**src/rtl/bnn_stream_loader.sv**
```systemverilog
// Byte-stream front-end: frames image/conv/fc packets and drives the BNN load interface.
// Optional saturating frame counters are enabled by defining LOADER_STATS_EN.
module bnn_stream_loader #(
  parameter int IMG_DIM  = 28,
  parameter int ADDR_W   = 11,
  parameter int FC_CHUNK = 20
) (
  input  logic              clk,
  input  logic              rst_n,
  input  logic              s_valid,
  output logic              s_ready,
  input  logic [7:0]        s_data,
  input  logic              s_last,
  output logic              image_in_valid,
  input  logic              image_in_ready,
  output logic              image [0:IMG_DIM-1][0:IMG_DIM-1],
  output logic              kernel_in_valid,
  output logic [7:0]        kernel_offset,
  output logic [ADDR_W-1:0] kernel_addr,
  output logic [1:0]        kernel_layer,
  output logic              frame_err
`ifdef LOADER_STATS_EN
  ,
  output logic [15:0]       stat_img,
  output logic [15:0]       stat_ker,
  output logic [15:0]       stat_err
`endif
);

  localparam int NPIX      = IMG_DIM * IMG_DIM;
  localparam int IMG_BYTES = (NPIX + 7) / 8;
  localparam int SH_W      = IMG_BYTES * 8;
  localparam int PW        = $clog2(NPIX);

  typedef enum logic [2:0] {IDLE, PAYLOAD, DRAIN, ISSUE_IMG, ISSUE_KER} state_t;

  state_t              state_q, state_d;
  logic [6:0]          cnt_q, cnt_d;
  logic [1:0]          type_q, type_d;
  logic [SH_W-9:0]     sh_q, sh_d;
  logic [SH_W-1:0]     sh_shift;
  logic [NPIX-1:0]     img_q, img_d;
  logic [ADDR_W-1:0]   addr_q, addr_d;
  logic [7:0]          off_q, off_d;
  logic [1:0]          layer_q, layer_d;
  logic                err_q, err_d;
  logic                commit_img, commit_ker;
  logic                accept, final_byte;
  logic [24:0]         ker_bits;
  logic [FC_CHUNK-1:0] fc_bits;

  function automatic logic [6:0] frame_len(input logic [1:0] t);
    case (t)
      2'd0:    frame_len = 7'(IMG_BYTES + 1);
      2'd1,
      2'd2:    frame_len = 7'd8;
      default: frame_len = 7'd7;
    endcase
  endfunction

  // The shift register keeps all but the newest byte; the newest is appended
  // combinationally so a commit can use the complete frame in the same cycle.
  assign sh_shift   = {sh_q, s_data};
  assign ker_bits   = sh_shift[31:7];
  assign fc_bits    = sh_shift[23 -: FC_CHUNK];
  assign accept     = s_valid && s_ready;
  assign final_byte = (cnt_q == frame_len(type_q) - 7'd1);

  always_comb begin
    state_d    = state_q;
    cnt_d      = cnt_q;
    type_d     = type_q;
    sh_d       = sh_q;
    img_d      = img_q;
    addr_d     = addr_q;
    off_d      = off_q;
    layer_d    = layer_q;
    err_d      = 1'b0;
    commit_img = 1'b0;
    commit_ker = 1'b0;
    case (state_q)
      IDLE: begin
        if (accept) begin
          cnt_d  = 7'd1;
          type_d = s_data[1:0];
          if (s_data[7:2] != '0) begin
            err_d   = 1'b1;
            state_d = s_last ? IDLE : DRAIN;
          end else if (s_last) begin
            err_d = 1'b1;
          end else begin
            state_d = PAYLOAD;
          end
        end
      end
      PAYLOAD: begin
        if (accept) begin
          sh_d  = sh_shift[SH_W-9:0];
          cnt_d = cnt_q + 7'd1;
          if (final_byte && s_last) begin
            if (type_q == 2'd0) begin
              commit_img = 1'b1;
              img_d      = sh_shift[SH_W-1 -: NPIX];
              state_d    = ISSUE_IMG;
            end else begin
              commit_ker = 1'b1;
              layer_d    = type_q;
              img_d      = '0;
              state_d    = ISSUE_KER;
              if (type_q == 2'd3) begin
                addr_d = sh_shift[32 +: ADDR_W];
                off_d  = sh_shift[31:24];
                for (int unsigned q = 0; q < FC_CHUNK; q++)
                  img_d[PW'(NPIX - 1 - q)] = fc_bits[5'(FC_CHUNK - 1 - q)];
              end else begin
                addr_d = sh_shift[40 +: ADDR_W];
                off_d  = sh_shift[39:32];
                for (int unsigned q = 0; q < 25; q++)
                  img_d[PW'(NPIX - 1 - ((q / 5) * IMG_DIM + (q % 5)))] = ker_bits[5'(24 - q)];
              end
            end
          end else if (s_last) begin
            err_d   = 1'b1;
            state_d = IDLE;
          end else if (final_byte) begin
            err_d   = 1'b1;
            state_d = DRAIN;
          end
        end
      end
      DRAIN: begin
        if (accept && s_last) state_d = IDLE;
      end
      ISSUE_IMG: begin
        if (image_in_ready) state_d = IDLE;
      end
      ISSUE_KER: state_d = IDLE;
      default:   state_d = IDLE;
    endcase
  end

  always_ff @(posedge clk or negedge rst_n) begin
    if (!rst_n) begin
      state_q <= IDLE;
      cnt_q   <= '0;
      type_q  <= '0;
      sh_q    <= '0;
      img_q   <= '0;
      addr_q  <= '0;
      off_q   <= '0;
      layer_q <= '0;
      err_q   <= 1'b0;
    end else begin
      state_q <= state_d;
      cnt_q   <= cnt_d;
      type_q  <= type_d;
      sh_q    <= sh_d;
      img_q   <= img_d;
      addr_q  <= addr_d;
      off_q   <= off_d;
      layer_q <= layer_d;
      err_q   <= err_d;
    end
  end

  assign s_ready         = (state_q == IDLE) || (state_q == PAYLOAD) || (state_q == DRAIN);
  assign image_in_valid  = (state_q == ISSUE_IMG);
  assign kernel_in_valid = (state_q == ISSUE_KER);
  assign kernel_addr     = addr_q;
  assign kernel_offset   = off_q;
  assign kernel_layer    = layer_q;
  assign frame_err       = err_q;

  for (genvar r = 0; r < IMG_DIM; r++) begin : g_row
    for (genvar c = 0; c < IMG_DIM; c++) begin : g_col
      assign image[r][c] = img_q[NPIX - 1 - (r * IMG_DIM + c)];
    end
  end

`ifdef LOADER_STATS_EN
  logic [15:0] st_img_q, st_ker_q, st_err_q;

  always_ff @(posedge clk or negedge rst_n) begin
    if (!rst_n) begin
      st_img_q <= '0;
      st_ker_q <= '0;
      st_err_q <= '0;
    end else begin
      if (commit_img && st_img_q != '1) st_img_q <= st_img_q + 16'd1;
      if (commit_ker && st_ker_q != '1) st_ker_q <= st_ker_q + 16'd1;
      if (err_d && st_err_q != '1)      st_err_q <= st_err_q + 16'd1;
    end
  end

  assign stat_img = st_img_q;
  assign stat_ker = st_ker_q;
  assign stat_err = st_err_q;
`endif

endmodule

```
**config.mk**
```make
export PLATFORM = ihp-sg13g2
export DESIGN_NAME = bnn_stream_loader
export DESIGN_NICKNAME = d
export VERILOG_FILES = /design/src/rtl/bnn_stream_loader.sv
export SDC_FILE = /design/constraint.sdc
export NUM_CORES = 2
export LEC_CHECK = 0
export BUFFER_PORTS_ARGS = -buffer_cell sg13g2_buf_2
export CORE_AREA = 24 24 658 661
export CTS_BUF_LIST = sg13g2_buf_8
export DETAILED_ROUTE_END_ITERATION = 10
export DIE_AREA = 0 0 682 685
export GPL_TIMING_DRIVEN = 0
export PLACE_DENSITY = 0.5
export SYNTH_ARGS = -nofsm -noshare
export SYNTH_HDL_FRONTEND = slang
export SYNTH_SLANG_ARGS = --single-unit
```
**constraint.sdc**
```tcl
create_clock -name clk -period 1.92 [get_ports clk]
set_input_delay 0.384 -clock clk [delete_from_list [all_inputs] [get_ports clk]]
set_output_delay 0.384 -clock clk [all_outputs]
set_load 0.05 [all_outputs]
```
==> results.sh <==
export IMPL_status="finished, violations left"
export IMPL_violations="fanout limit"
export IMPL_maxCapViolCount=0
export IMPL_layout_nets=8086
export IMPL_coreArea_mm2=0.400
export IMPL_die_width_um=682
export IMPL_yosys_area_top_type="dfrbpq_1"
export IMPL_synth_avg_cell_area_um2=19.1
export IMPL_yosys_warnings=1
export IMPL_routedWlPerCell_um=42.8
export IMPL_cp_required_ps=2310
export IMPL_cts_buffers=251
export IMPL_synth_area_top_cells="dfrbpq_1, o21ai_1, nand2_1"
export IMPL_cts_tree="built"
export IMPL_gr_usage_all_layers_pct=9.22
export IMPL_worst_pin_slew_ps=431
export IMPL_crit_path_max_fanout=8
export IMPL_antenna_found_initial=1
export IMPL_drc_errors=0
export IMPL_grt_max_degree=17
export IMPL_drive_gt1_share_pct=21.4
export IMPL_slowest_delay_ps=190
export IMPL_grtUsagemetal2_pct=22.3
export IMPL_cp_depth=13
export IMPL_antenna_left=0
export IMPL_synth_top_area_share_pct=65.1
export IMPL_viasPerCell=6.45
export IMPL_rsz0062_at_grt="yes"
export IMPL_fin_crit_sh_pct=97.1
export IMPL_clockBufferDepth=4
export IMPL_period_needed_ps=1860
export IMPL_ir_drop_v=0.0139
export IMPL_skew_ps=25.5
export IMPL_grt_pass1_wl_um=483000
export IMPL_ys_seq_elements=1594
export IMPL_grt_overflow_total=0
export IMPL_drt_iter0_drc=3070
export IMPL_taps=0
export IMPL_die_h_um=685
export IMPL_top_usage_layer="Metal2"
export IMPL_ys_types=30
export IMPL_rows=167
export IMPL_syn_to_final_growth_pct=17.0
export IMPL_hold_ws_ps=180
export IMPL_crit_chain="buf_8, buf_8, xnor2_1, xnor2_1, a21o_1, buf_8, nand4_1, buf_4, buf_16, buf_16, buf_16, buf_1, o21ai_1"
export IMPL_htreeDepth=5
export IMPL_start_util_pct=30.0
export IMPL_clock_sinks=1594
export IMPL_io_pins=822
export IMPL_path_buf_inv=8
export IMPL_fillerInstances=25363
export IMPL_die_area_mm2=0.467
export IMPL_syn_cell_area_mm2=0.120
export IMPL_drv_slew=0
export IMPL_synth_nets=6296
export IMPL_critPathTopFamily="buffers and inverters"
export IMPL_synth_seq_area_share_pct=65.1
export IMPL_dpl_cell_count=7797
export IMPL_routed_wl_um=347000
export IMPL_post_dp_hpwl_um=278000
export IMPL_use_metal4_pct=0.301
export IMPL_synthCells=6283
export IMPL_instances_no_fill=8090
export IMPL_place_congestion=0.577
export IMPL_synth_flop_cell="dfrbpq_1"
export IMPL_port_buffers=818
export IMPL_cts_root_buf="buf_8"
export IMPL_antenna_cells=0
export IMPL_fmax_mhz=536
export IMPL_grt_pass1_vias=55293
export IMPL_worstSkewPairLatency_ps=540
export IMPL_crit_arrival_ps=2260
export IMPL_worstHoldPathCells=3
export IMPL_drv_fanout=1
export IMPL_slowest_stage="dfrbpq_2"
export IMPL_hp_class="in -> reg"
export IMPL_power_density_mw_per_mm2=696
export IMPL_cts_clk_slew_worst_paths_ps=40
export IMPL_hold_viol=0
export IMPL_setup_viol=0
export IMPL_startpoint_type="flip-flop"
export IMPL_p_leak_nw=17100
export IMPL_r2r_cells=13
export IMPL_num_vias=52190
export IMPL_criticalPathCategory="reg -> reg"
export IMPL_slew_headroom_pct=82.8
export IMPL_grt_metal3_usage_pct=14.9
export IMPL_first_pass_iters=5
export IMPL_crit_path_end_kind="flip-flop"
-- registers in the layout, summed over array words and instances, names as in the netlist, 2 cells and up --
name,cells
image,784
sh_q,776
kernel_addr,11
kernel_offset,8
cnt_q,7
state_q,3
kernel_layer,2
type_q,2
-- Yosys cell counts (5+ instances only) --
cell type / count
a21o_1: 5
a21oi_1: 12
a22oi_1: 52
and2_1: 22
buf_1: 55
buf_16: 73
buf_2: 286
buf_4: 96
buf_8: 9
dfrbpq_1: 1594
inv_1: 769
mux2_1: 31
nand2_1: 814
nand2b_1: 16
nand3_1: 11
nand4_1: 8
nor2_1: 9
o21ai_1: 2398
-- layout make-up --
cell class / instances / area [um^2] / area share (%)
flip-flops and latches: 1594 / 78100 / 55.6
multi-input cells: 3400 / 29900 / 21.3
repair buffers: 1543 / 13800 / 9.80
plain buffers: 513 / 8320 / 5.92
clock buffers: 262 / 6180 / 4.40
inverters: 770 / 4200 / 2.99
clock inverters: 8 / 63.5 / 0.0452
-- cell usage in the layout, fill, tap and decap left out, types with 8 or more instances in the layout --
cell type / Yosys / routed
buf_4: 96 / 144
a22oi_1: 52 / 52
nand2b_1: 16 / 16
buf_2: 286 / 1180
a21oi_1: 12 / 11
nand4_1: 8 / 8
and2_1: 22 / 21
buf_1: 55 / 600
dfrbpq_1: 1594 / 1591
mux2_1: 31 / 31
nand2_1: 814 / 812
inv_1: 769 / 771
buf_16: 73 / 86
nand3_1: 11 / 11
o21ai_1: 2398 / 2398
nor2_1: 9 / 8
buf_8: 9 / 301
-- power by group --
group          switching, W  internal [W]
sequential          0.00264        0.0547
clock               0.00877        0.0101
combinational        0.0149       0.00668
-- cells by family (layout without fill, tap and decap cells) --
logic type	Yosys count	in the layout	share of synthesized area [%]
buf+inv	1289	3096	10.1
flops	1594	1594	65.1
simple gates	900	900	5.61
xor+xnor	2	2	0.0242
compound gates	2467	2467	18.7
mux	31	31	0.469
-- through the flow --
step	setup slack [ps]	setup TNS (ps)	area (um^2)	util (%)	total power, W
floorplan	503	0	120000	-	0.0692
global placement	-20510	-	127000	31.9	0.0798
detailed placement	-731	-757600	132000	33.1	0.0786
CTS	-83.5	-109	140000	34.9	0.0977
global route	-31.5	-466	140000	35.1	0.102
finish	55.3	0	140000	35.1	0.0978
-- worst register-to-register path: stages, from the launching register on --
cell and delay (ps):
dfrbpq_2 190, buf_8 70, buf_8 80, xnor2_1 100, xnor2_1 170, a21o_1 180, buf_8 90, nand4_1 100
buf_4 130, buf_16 110, buf_16 110, buf_16 80, buf_1 190, o21ai_1 130
-- routing by layer --
layer	vias up	wire, um	share of wire, %
Metal1	25795	-	-
Metal2	25427	182000	52
Metal3	962	155000	45
Metal4	6	9580	2.8
Metal5	-	29	0.0084
-- path summary, 6_finish.rpt --
path | from | to | slack, ps
worst min-delay path | s_data[7] | sh_q[7] | 180
min in group asynchronous | rst_n | state_q[2] | 700
max in group asynchronous | rst_n | sh_q[686] | 70
worst min register to register | sh_q[646] | sh_q[654] | 260
worst max-delay path | type_q[1] | image[400] | 60
worst max register to register | type_q[1] | image[400] | 60
-- repair_timing --
item,in CTS,in global routing
endpoints found under the setup margin,952,780
pin swaps,12,45
resized for setup,192,141
hold buffers,7,0
endpoints found under the hold margin,16,0
setup buffers,11,11
Note: power is estimated with default switching activity, not from simulation.
